[src/rtl/sitcpxg_tx_arbiter.sv]
// Round-robin arbiter sharing the SiTCP-XG TX stream among four sources.
// Each grant lasts up to a programmable byte quantum; TX almost-full stalls the granted source.
//
//   state   | meaning
//   --------+--------------------------------------------------------
//   S_IDLE  | no grant; pick the next requester after `last`
//   S_BURST | one source granted; forward its words until exit
module sitcpxg_tx_arbiter (
  input  logic         CLK156M,
  input  logic         RSTs,
  input  logic         SiTCPXG_ESTABLISHED,
  input  logic         SiTCPXG_TX_AFULL,
  input  logic [15:0]  QUANTUM,
  input  logic [3:0]   SRC_REQ,
  input  logic [255:0] SRC_TXD,
  input  logic [15:0]  SRC_TXB,
  output logic [3:0]   SRC_RDY,
  output logic [3:0]   GNT,
  output logic [63:0]  SiTCPXG_TX_D,
  output logic [3:0]   SiTCPXG_TX_B,
  output logic [31:0]  TX_BYTES
);

  localparam logic [0:0] S_IDLE  = 1'b0;
  localparam logic [0:0] S_BURST = 1'b1;

  logic [0:0]  state_q, state_d;
  logic        est_q, est_d1_q, af_q;
  logic [1:0]  last_q, last_d;
  logic [16:0] rem_q, rem_d;
  logic [3:0]  gnt_q, gnt_d;
  logic [63:0] tx_d_q, tx_d_d;
  logic [3:0]  tx_b_q, tx_b_d;
  logic [31:0] bytes_q, bytes_d;

  logic [3:0]  b_raw, b;
  logic [3:0]  rdy;
  logic        accept;
  logic        pick_valid;
  logic [1:0]  pick_idx, cand;

  always_comb begin
    b_raw = SRC_TXB[{last_q, 2'b00} +: 4];
    b     = (b_raw > 4'd8) ? 4'd8 : b_raw;
    rdy   = (state_q == S_BURST) ? (gnt_q & {4{~af_q & est_q}}) : 4'b0000;
    accept = rdy[last_q] && (b != 4'd0);

    // Search order last+1, last+2, ... so the most recent winner goes last.
    pick_valid = 1'b0;
    pick_idx   = last_q;
    cand       = last_q;
    for (int i = 1; i <= 4; i++) begin
      cand = last_q + 2'(i);
      if (!pick_valid && SRC_REQ[cand]) begin
        pick_valid = 1'b1;
        pick_idx   = cand;
      end
    end
  end

  always_comb begin
    state_d = state_q;
    gnt_d   = gnt_q;
    last_d  = last_q;
    rem_d   = rem_q;
    tx_d_d  = tx_d_q;
    tx_b_d  = 4'd0;
    bytes_d = bytes_q;

    if (state_q == S_IDLE) begin
      if (est_q && pick_valid) begin
        state_d = S_BURST;
        gnt_d   = 4'b0001 << pick_idx;
        last_d  = pick_idx;
        rem_d   = (QUANTUM == 16'd0) ? 17'h10000 : {1'b0, QUANTUM};
      end
    end else begin
      if (accept) rem_d = rem_q - {13'd0, b};
      if ((accept && (rem_q <= {13'd0, b})) || !SRC_REQ[last_q] || !est_q) begin
        state_d = S_IDLE;
        gnt_d   = 4'b0000;
      end
    end

    if (accept) begin
      tx_d_d  = SRC_TXD[{last_q, 6'b000000} +: 64];
      tx_b_d  = b;
      bytes_d = bytes_q + {28'd0, b};
    end
    // A fresh session restarts the byte count.
    if (est_q && !est_d1_q) bytes_d = 32'd0;
  end

  always_ff @(posedge CLK156M) begin
    if (RSTs) begin
      state_q  <= S_IDLE;
      est_q    <= 1'b0;
      est_d1_q <= 1'b0;
      af_q     <= 1'b1;
      last_q   <= 2'd3;
      rem_q    <= 17'd0;
      gnt_q    <= 4'd0;
      tx_d_q   <= 64'd0;
      tx_b_q   <= 4'd0;
      bytes_q  <= 32'd0;
    end else begin
      state_q  <= state_d;
      est_q    <= SiTCPXG_ESTABLISHED;
      est_d1_q <= est_q;
      af_q     <= SiTCPXG_TX_AFULL;
      last_q   <= last_d;
      rem_q    <= rem_d;
      gnt_q    <= gnt_d;
      tx_d_q   <= tx_d_d;
      tx_b_q   <= tx_b_d;
      bytes_q  <= bytes_d;
    end
  end

  assign SRC_RDY      = rdy;
  assign GNT          = gnt_q;
  assign SiTCPXG_TX_D = tx_d_q;
  assign SiTCPXG_TX_B = tx_b_q;
  assign TX_BYTES     = bytes_q;

endmodule
[config.mk]
export PLATFORM = asap7
export DESIGN_NAME = sitcpxg_tx_arbiter
export DESIGN_NICKNAME = d
export VERILOG_FILES = /design/src/rtl/sitcpxg_tx_arbiter.sv
export SDC_FILE = /design/constraint.sdc
export NUM_CORES = 1
export LEC_CHECK = 0
export BUFFER_PORTS_ARGS = -buffer_cell BUFx4_ASAP7_75t_R
export CAP_MARGIN = 20
export CORE_UTILIZATION = 50
export CORNER = TC
export DETAILED_ROUTE_END_ITERATION = 8
export GPL_TIMING_DRIVEN = 0
export MAX_ROUTING_LAYER = M5
export PLACE_DENSITY = 0.81
export SKIP_CTS_REPAIR_TIMING = 1
export SLEW_MARGIN = 40
export SYNTH_ARGS = -nofsm -noshare
export SYNTH_HDL_FRONTEND = slang
export SYNTH_SLANG_ARGS = --single-unit
[constraint.sdc]
# times in ps, capacitances in fF
create_clock -name CLK156M -period 580 [get_ports CLK156M]
set_input_delay 116 -clock CLK156M [delete_from_list [all_inputs] [get_ports CLK156M]]
set_output_delay 116 -clock CLK156M [all_outputs]
set_load 1 [all_outputs]
==> impl_metrics.yaml, run 1 <==
global_routing:
  grt_max_degree: 17
  gr-usage-all-layers: 0.187
  grt_pass1_wl_mm: 6.25
  top_usage_layer: "M2"
  m3_usage: 0.279
  grt_use_m2: 0.293
  grt_pass1_vias: 12174
  grt_remaining_overflow: 0
  m4_usage: 0.0793
worst_setup_path:
  worstPathRequired_ps: 658
  cp.arrival_ps: 584
  critPathCaptureType: "register"
  critPathMaxFanout: 10
  crit_path_start_kind: "register"
  worstSetupPathType: "register to register"
  ff2ff_path_depth: 15
  r2r_slack_ps: 74
logic_synthesis:
  yosysWarnings: 1
  seq_area_frac_synth: 0.273
  yosysUniqueCellTypes: 38
  syn_nets: 1510
  syn-cell-area_um2: 135
  synth-async-reset-ratio: 0
  yosysTopAreaCell: "DFFHQNx1"
  synth_commonest_cells: "AND2x2 (166), AO21x1 (147), INVx1 (136)"
  ys.flop_type: "DFFHQNx1"
  synth_most_common_cell: "AND2x2"
  yosys-top-cells-area: "DFFHQNx1 (27%), AND2x2 (11%), AO21x1 (9.5%), OA211x2 (7.0%), OA21x2 (6.5%)"
  synth.avg_cell_area_um2: 0.112
  yosysTopAreaCellShare: 0.273
  ys_ff_latch: 127
  syn_inst: 1212
sta:
  period_needed_ps: 506
  tns_ps: 0
  slew_headroom: 0.769
  fin_skew_ps: 6.48
  finalHoldViolCount: 0
  max_freq_mhz: 1970
  rsz0062_at_grt: "no"
  worst_slew_pin_slew_ps: 74.0
  setup_viol: 0
  slew_viol_final: 0
  fin_crit_sh: 0.873
detailed_routing:
  routed_wl_mm: 4.09
  m3_length_mm: 1.88
  antenna_left: 0
  drt-m2-wl_mm: 1.41
  drt_iter0_markers: 245
  wl_m4_um: 553
  drt-wirelength-per-cell_um: 2.31
  drcViolationCount: 0
  firstDrtPassIters: 4
  vias: 12342
  viasPerCell: 6.99
pwr:
  power_mw: 0.817
  p_leak_nw: 202
  power.density_nw_per_um2: 4380
  vdd_ir_drop_max_uv: 2500
run_status:
  status: "finished, final reports clean"
floorplan:
  die-height_um: 18.5
  row_count: 60
  die_x_um: 18.5
  initial_core_util: 0.509
  io_pins: 404
  fp.coreArea_um2: 266
  die_area_um2: 341
min_path:
  hold_class: "input pin to register"
  hold_depth: 2
placement:
  port_buffers: 403
  place.gp.congestion: 0.672
  dp_cells: 1735
  place_hpwl_mm: 3.44
  placedInstanceArea_um2: 180
cells_and_area:
  fin_cells: 1766
  n_antenna_cell: 0
  nFillCells: 1509
  final_cell_area_um2: 186
  nets: 1932
  syn_to_final_growth_pct: 37.5
  drive_gt1_frac: 0.587
flow_run:
  drv_cap: 0
cts:
  worstSkewPairLatency_ps: 85
  cts-root-buf: "BUFx4"
  cts_tree: "done"
  clock_sinks: 127
  clock_path_buffers: 2
  cts.clk_slew.worst_paths_ps: 15
  htree_levels: 4
  cts_buffers: 17
cell type report:
cell class	instances	area, um^2	area share
buffer	90	7.03	0.0377
clock buffer	24	5.51	0.0296
clock inverter	7	0.671	0.00360
inverter	137	6.09	0.0327
multi-input combinational	858	85.3	0.458
sequential	127	37.0	0.199
tap	120	3.50	0.0188
timing repair buffer	403	41.1	0.221
routing by layer:
metal | vias up | part of all wire
M7 | - | 0
M6 | 0 | 0
M5 | 0 | 0.059
M4 | 225 | 0.14
M3 | 899 | 0.46
M2 | 6269 | 0.34
M1 | 4949 | -
through the flow:
stage / hold WS (ps) / setup WS (ps) / utilization
after CTS: 58.0 / 78.6 / 0.700
after floorplan: 63.8 / 89.5 / -
after detailed placement: 70.2 / 30.9 / 0.677
final: 59.5 / 73.7 / 0.700
after global placement: 69.1 / 34.3 / 0.677
after global routing: 55.8 / 58.2 / 0.700
power by group:
group	switching (mW)	internal (mW)
logic	0.0858	0.138
registers	0.00365	0.265
clock network	0.116	0.208
total	0.206	0.610
worst paths after layout:
kind	start	endpoint
worst min register to register	est_q$_SDFF_PP0_	est_d1_q$_SDFF_PP0_
worst min-delay path	SiTCPXG_ESTABLISHED	est_q$_SDFF_PP0_
worst max-delay path	last_q[0]$_SDFFE_PP1P_	rem_q[12]$_SDFFE_PP0P_
worst max register to register	last_q[0]$_SDFFE_PP1P_	rem_q[12]$_SDFFE_PP0P_
cells in the final DEF, fill, tap and decap left out, types with 6 or more instances in the layout:
cell type  synthesis  layout
AND2x2           166     166
AND3x1            27      27
AND4x1             6       6
AO211x2            8       8
AO21x1           147     147
AO32x1            12      12
AOI21x1           11      11
BUFx10             0      17
BUFx2             86      87
BUFx4              0     404
DFFHQNx1         127     127
INVx1            136     136
NAND2x1           90      90
NOR2x1            18      18
OA211x2           81      81
OA21x2            86      86
OAI21x1           13      13
OR2x2             76      76
OR3x1             32      32
OR4x1             23      23
OR5x1              8       8
XNOR2x2           14      14
critical path, stage by stage, from the launching register on:
cell	delay, ps
DFFHQNx1	52
BUFx6f	28
BUFx12f	22
AND2x2	21
AO211x2	23
OA211x2	34
BUFx2	32
AND2x2	32
FAx1	31
INVx1	26
AO32x1	35
AOI21x1	27
NOR3x1	42
AND2x2	37
AO21x1	21
AO32x1	31
kinds of logic after synthesis:
logic type / share of synthesized area
AOI/OAI and AO/OA: 0.305
xor gates and xnor gates: 0.0178
adders and majority gates: 0.00495
buffers and inverters: 0.0969
DFF: 0.273
and+or+nand+nor: 0.302
flip-flops by register name, summed over array words and instances, names as in the netlist:
| signal | cells |
|---|---|
| rem_q | 17 |
| SiTCPXG_TX_B | 4 |
| est_d1_q | 1 |
| last_q | 2 |
| est_q | 1 |
| SiTCPXG_TX_D | 64 |
| state_q | 1 |
| GNT | 4 |
| TX_BYTES | 32 |
| af_q | 1 |
(Power assumes the default switching activity.)
==> run 2: changes to the inputs <==
ABC_AREA = 1   (was default)
PLACE_DENSITY = 0.83   (was 0.81)
==> run 2 against run 1 <==
Compared with the run above:
- non-clock buffer count fell by 24
- maximum frequency up 5.2%
- core utilization rose by 1.7 points
- global-route usage increased by 1.0 points
- total power decreased by 8.5%
- area after synthesis fell by 10%
- sequential cell count stayed put
==> impl_metrics.yaml, run 2 <==
detailed_routing:
  drt-wirelength-per-cell_um: 2.56
  drt_iter0_markers: 218
  routed_wl_mm: 3.99
  antenna_left: 0
  vias: 11424
  viasPerCell: 7.33
  drcViolationCount: 0
  firstDrtPassIters: 4
cells_and_area:
  fin_cells: 1559
  drive_gt1_frac: 0.465
  nFillCells: 1342
  syn_to_final_growth_pct: 41.2
  nets: 1730
  mostFrequentLayoutCell: "BUFx4"
  n_antenna_cell: 0
  layout_common_cells: "BUFx4 (404), INVx1 (152), AO22x1 (128), DFFHQNx1 (127), OR3x1 (77)"
  largest_reg_flops: 64
global_routing:
  grt_remaining_overflow: 0
  m3_usage: 0.307
  gr-usage-all-layers: 0.197
  m4_usage: 0.0654
  grt_max_degree: 17
  grt_use_m2: 0.321
  top_usage_layer: "M2"
  grt_pass1_wl_mm: 5.83
  grt_pass1_vias: 10746
worst_setup_path:
  timing.rr.end: "TX_BYTES[29]$_SDFFE_PP0P_"
  r2r_slack_ps: 99
  cp-endpoint: "TX_BYTES[29]$_SDFFE_PP0P_"
  crit_path_start_kind: "register"
  critPathCaptureType: "register"
  critPathMaxFanout: 10
  r2r_start: "last_q[1]$_SDFFE_PP1P_"
  worstSetupPathType: "register to register"
  cp.arrival_ps: 554
  crit_start: "last_q[1]$_SDFFE_PP1P_"
  worstPathRequired_ps: 652
  ff2ff_path_depth: 16
pwr:
  power.density_nw_per_um2: 4350
  vdd_ir_drop_max_uv: 2050
  p_leak_nw: 172
floorplan:
  die_x_um: 17.6
  die_area_um2: 310
  fp.coreArea_um2: 239
  row_count: 57
  die-height_um: 17.6
  io_pins: 404
  initial_core_util: 0.508
cts:
  cts_buffers: 17
  worstSkewPairLatency_ps: 88
  clock_path_buffers: 2
  cts.clk_slew.worst_paths_ps: 16
  cts-root-buf: "BUFx4"
  clock_sinks: 127
  cts_tree: "done"
  htree_levels: 4
sta:
  slew_headroom: 0.592
  period_needed_ps: 481
  rsz0062_at_grt: "no"
  finalHoldViolCount: 0
  setup_viol: 0
  fin_skew_ps: 9.82
  tns_ps: 0
  max_freq_mhz: 2080
  worst_slew_pin_slew_ps: 131
  fin_crit_sh: 0.830
  slew_viol_final: 0
logic_synthesis:
  yosys-top-cells-area: "DFFHQNx1 (30%), AO22x1 (14%), OA211x2 (6.5%), OR3x1 (5.5%), INVx1 (5.5%)"
  synth_most_common_cell: "INVx1"
  synth-async-reset-ratio: 0
  syn_nets: 1308
  ys.flop_type: "DFFHQNx1"
  synth_commonest_cells: "INVx1 (152), AO22x1 (128), DFFHQNx1 (127)"
  yosysTopAreaCell: "DFFHQNx1"
  yosysTopAreaCellShare: 0.304
  yosysWarnings: 1
  syn_inst: 1010
  syn-cell-area_um2: 122
  ys_ff_latch: 127
  yosysUniqueCellTypes: 41
  synth.avg_cell_area_um2: 0.120
  seq_area_frac_synth: 0.304
run_status:
  status: "finished, final reports clean"
placement:
  port_buffers: 403
  place.gp.congestion: 0.642
  place_hpwl_mm: 3.25
  dp_cells: 1527
min_path:
  hold_class: "register to register"
  hp-start: "TX_BYTES[1]$_SDFFE_PP0P_"
flow_run:
  drv_cap: 0
run 2: area by class of cell:
type                       instances  area (um^2)  area share
multi-input combinational        659         72.3       0.421
timing repair buffer             403         41.1       0.239
clock inverter                    12         1.82      0.0106
buffer                            66         5.29      0.0308
clock buffer                      20         3.85      0.0224
sequential                       127         37.0       0.216
tap                              114         3.32      0.0193
inverter                         158         7.04      0.0410
run 2: logic make-up (layout without fill, tap and decap cells):
group / Yosys count / count (layout) / synth area share
adder cells (fa/ha/maj): 3 / 3 / 0.00443
AO/OA/AOI/OAI: 333 / 333 / 0.331
XOR/XNOR: 7 / 7 / 0.00935
AND/OR/NAND/NOR: 316 / 316 / 0.250
buffers and inverters: 224 / 659 / 0.101
flip-flops: 127 / 127 / 0.304
run 2: routing by layer:
| layer | up-vias | routed length, um |
|---|---|---|
| M7 | - | 0 |
| M1 | 4377 | - |
| M4 | 223 | 561 |
| M2 | 5898 | 1350 |
| M5 | 0 | 218 |
| M6 | 0 | 0 |
| M3 | 926 | 1850 |
run 2: critical path, stage by stage, from the launching register on:
cell and delay, ps:
DFFHQNx1 65, BUFx5 41, OAI21x1 20, NOR2x2 16, NOR2x2 16, BUFx6f 25
AND3x1 20, BUFx2 23, FAx1 23, INVx1 25, NAND3x1 25, AOI21x1 31
NAND3x2 43, NOR2x2 29, AND3x1 26, AND2x2 24, NOR2x2 10
run 2: through the flow:
stage               cell area [um^2]  hold slack (ps)   util  power, mW  setup WS (ps)
global route                     172             50.5  0.718      0.764           79.4
detailed placement               166             53.3  0.694      0.482           64.9
global placement                 166             52.9  0.694      0.481           69.8
finish                           172             53.5  0.718      0.747           98.6
floorplan                        122             51.4      -      0.410            119
CTS                              172             53.6  0.718      0.747           98.4
run 2: report_power, final:
group | leakage [nW] | internal [mW] | switching [mW]
logic | 137 | 0.109 | 0.0960
clock network | 7.19 | 0.149 | 0.122
registers | 27.9 | 0.267 | 0.00427
run 2: worst min path at each step:
stage                                           to  depth (start not counted)
after floorplan           TX_BYTES[1]$_SDFFE_PP0P_                          1
after global placement    TX_BYTES[1]$_SDFFE_PP0P_                          1
after detailed placement  TX_BYTES[1]$_SDFFE_PP0P_                          1
after CTS                 TX_BYTES[1]$_SDFFE_PP0P_                          1
after global routing              est_q$_SDFF_PP0_                          2
final                     TX_BYTES[1]$_SDFFE_PP0P_                          1
==> run 3: changes to the inputs <==
ABC_AREA = 0   (was 1)
PLACE_DENSITY = 0.81   (was 0.83)
clock period = 500 ps   (was 580 ps; I/O delays follow)
==> run 3 against run 2 <==
Compared with the run above:
- global-route usage fell by 1.0 points
- register-to-register slack got worse by 86 ps
- first-iteration DRC count rose by 12%
- largest cell class unchanged
- combinational power rose by 28%
- via count rose by 8.2%
- sequential power rose by 15%
==> impl_metrics.yaml, run 3 (synthesis gave the netlist of run 1 again) <==
placement:
  place.gp.congestion: 0.672
  dp_slack_ps: -33.1
  port_buffers: 403
  place_hpwl_mm: 3.44
floorplan:
  die_x_um: 18.5
  io_pins: 404
  die_area_um2: 341
  die-height_um: 18.5
  initial_core_util: 0.509
  row_count: 60
  fp.coreArea_um2: 266
sta:
  period_needed_ps: 487
  tns_ps: 0
  whs_ps: 43.4
  max_freq_mhz: 2050
  setup_ws_ps: 12.7
  finalHoldViolCount: 0
  fin_crit_sh: 0.975
  slew_viol_final: 0
  slew_headroom: 0.768
  setup_viol: 0
  worst_slew_pin_slew_ps: 74.2
  fin_skew_ps: 6.19
cells_and_area:
  multi_input_area_um2: 85.4
  mostFrequentLayoutCell: "BUFx4"
  drive_gt1_frac: 0.589
  nFillCells: 1513
  nets: 1934
  largest_reg_flops: 64
  n_antenna_cell: 0
  seq_area_um2: 37.0
  layout_common_cells: "BUFx4 (404), AND2x2 (166), AO21x1 (147), INVx1 (136), DFFHQNx1 (127)"
  syn_to_final_growth_pct: 37.8
detailed_routing:
  antenna_left: 0
  drt-wirelength-per-cell_um: 2.32
  viasPerCell: 6.99
  drt_iter0_markers: 245
  routed_wl_mm: 4.10
  drcViolationCount: 0
  vias: 12363
  firstDrtPassIters: 4
cts:
  clock_path_buffers: 2
  htree_levels: 4
  worstSkewPairLatency_ps: 86
  cts-root-buf: "BUFx4"
  cts.clk_slew.worst_paths_ps: 15
  cts_tree: "done"
  clock_sinks: 127
  cts_buffers: 17
global_routing:
  grt_max_degree: 17
  m3_usage: 0.279
  grt_pass1_vias: 12174
  m4_usage: 0.0793
  gr-usage-all-layers: 0.187
  grt_remaining_overflow: 0
  grt_pass1_wl_mm: 6.25
  top_usage_layer: "M2"
  grt_use_m2: 0.293
min_path:
  min_to: "est_q$_SDFF_PP0_"
  hold_class: "input pin to register"
  hold_depth: 2
  hp-start: "SiTCPXG_ESTABLISHED"
pwr:
  switching_power_mw: 0.240
  power_mw: 0.951
  p_leak_nw: 202
  switching_share: 0.252
  p_seq_frac: 0.328
  vdd_ir_drop_max_uv: 2910
  p_int_mw: 0.711
  power.clock.fraction: 0.396
  share_comb_of_total_power: 0.277
  power.density_nw_per_um2: 5100
worst_setup_path:
  cp.arrival_ps: 557
  worstPathRequired_ps: 570
  timing.rr.end: "rem_q[15]$_SDFFE_PP0P_"
  critPathCaptureType: "register"
  r2r_slack_ps: 13
  ff2ff_path_depth: 15
  r2r_start: "last_q[0]$_SDFFE_PP1P_"
  worstSetupPathType: "register to register"
  crit_path_start_kind: "register"
  crit_start: "last_q[0]$_SDFFE_PP1P_"
  critPathMaxFanout: 10
run_status:
  status: "finished, final reports clean"
flow_run:
  drv_cap: 0
## run 3: cell types whose count changed in the layout (fill, tap and decap cells not counted), sizes merged, moves of 30 or more
| cell | change |
|---|---|
| AND2 | +129 |
| AO22 | -124 |
| AO21 | +119 |
| OR2 | +66 |
| OA21 | +59 |
| NOR2 | -48 |
| OR3 | -45 |
| NAND2 | +36 |
| BUF | +30 |
## run 3: how the worst max path moves through the flow
stage / end / depth (start not counted)
2_1_floorplan: TX_BYTES[26]$_SDFFE_PP0P_ / 13
3_3_place_gp: TX_BYTES[26]$_SDFFE_PP0P_ / 14
3_5_place_dp: TX_BYTES[31]$_SDFFE_PP0P_ / 14
4_1_cts: TX_BYTES[26]$_SDFFE_PP0P_ / 15
5_1_grt: rem_q[15]$_SDFFE_PP0P_ / 15
6_report: rem_q[15]$_SDFFE_PP0P_ / 15
## run 3: power by group through the flow
| stage | Sequential (mW) | Clock (mW) | Combinational (mW) |
|---|---|---|---|
| after floorplan | 0.321 | 0 | 0.174 |
| after global routing | 0.311 | 0.386 | 0.273 |
| after detailed placement | 0.321 | 0 | 0.258 |
| final | 0.312 | 0.376 | 0.263 |
| after CTS | 0.312 | 0.377 | 0.259 |
| after global placement | 0.321 | 0 | 0.257 |
## run 3: final cells by class
type                    instances  share of cell area
plain buffers                  89              0.0373
clock buffers                  24              0.0295
clock inverters                 7             0.00359
inverters                     137              0.0327
multi-input cells             858               0.458
flip-flops and latches        127               0.198
well taps                     120              0.0187
repair buffers                406               0.222
## run 3: stage by stage
step	std cells	cell area, um^2	utilization
3_3_place_gp	1735	180	0.677
5_1_grt	1768	187	0.702
3_5_place_dp	1735	180	0.677
2_1_floorplan	1212	135	-
4_1_cts	1766	186	0.700
6_report	1768	187	0.702
## run 3: critical path, cell delays in order (launching register included)
cell	delay [ps]
DFFHQNx1	52
BUFx6f	28
BUFx12f	22
AND2x2	21
AO211x2	23
OA211x2	51
AND2x2	35
FAx1	29
INVx1	25
AO32x1	35
AOI21x1	28
NOR3x1	33
BUFx3	28
AOI21x1	10
OR3x1	18
AND4x1	30
## run 3: metal layers
metal  share of wire  wire length [um]
M2              0.34              1410
M3              0.46              1880
M4              0.14               563
M5             0.061               250
M6                 0                 0
M7                 0                 0
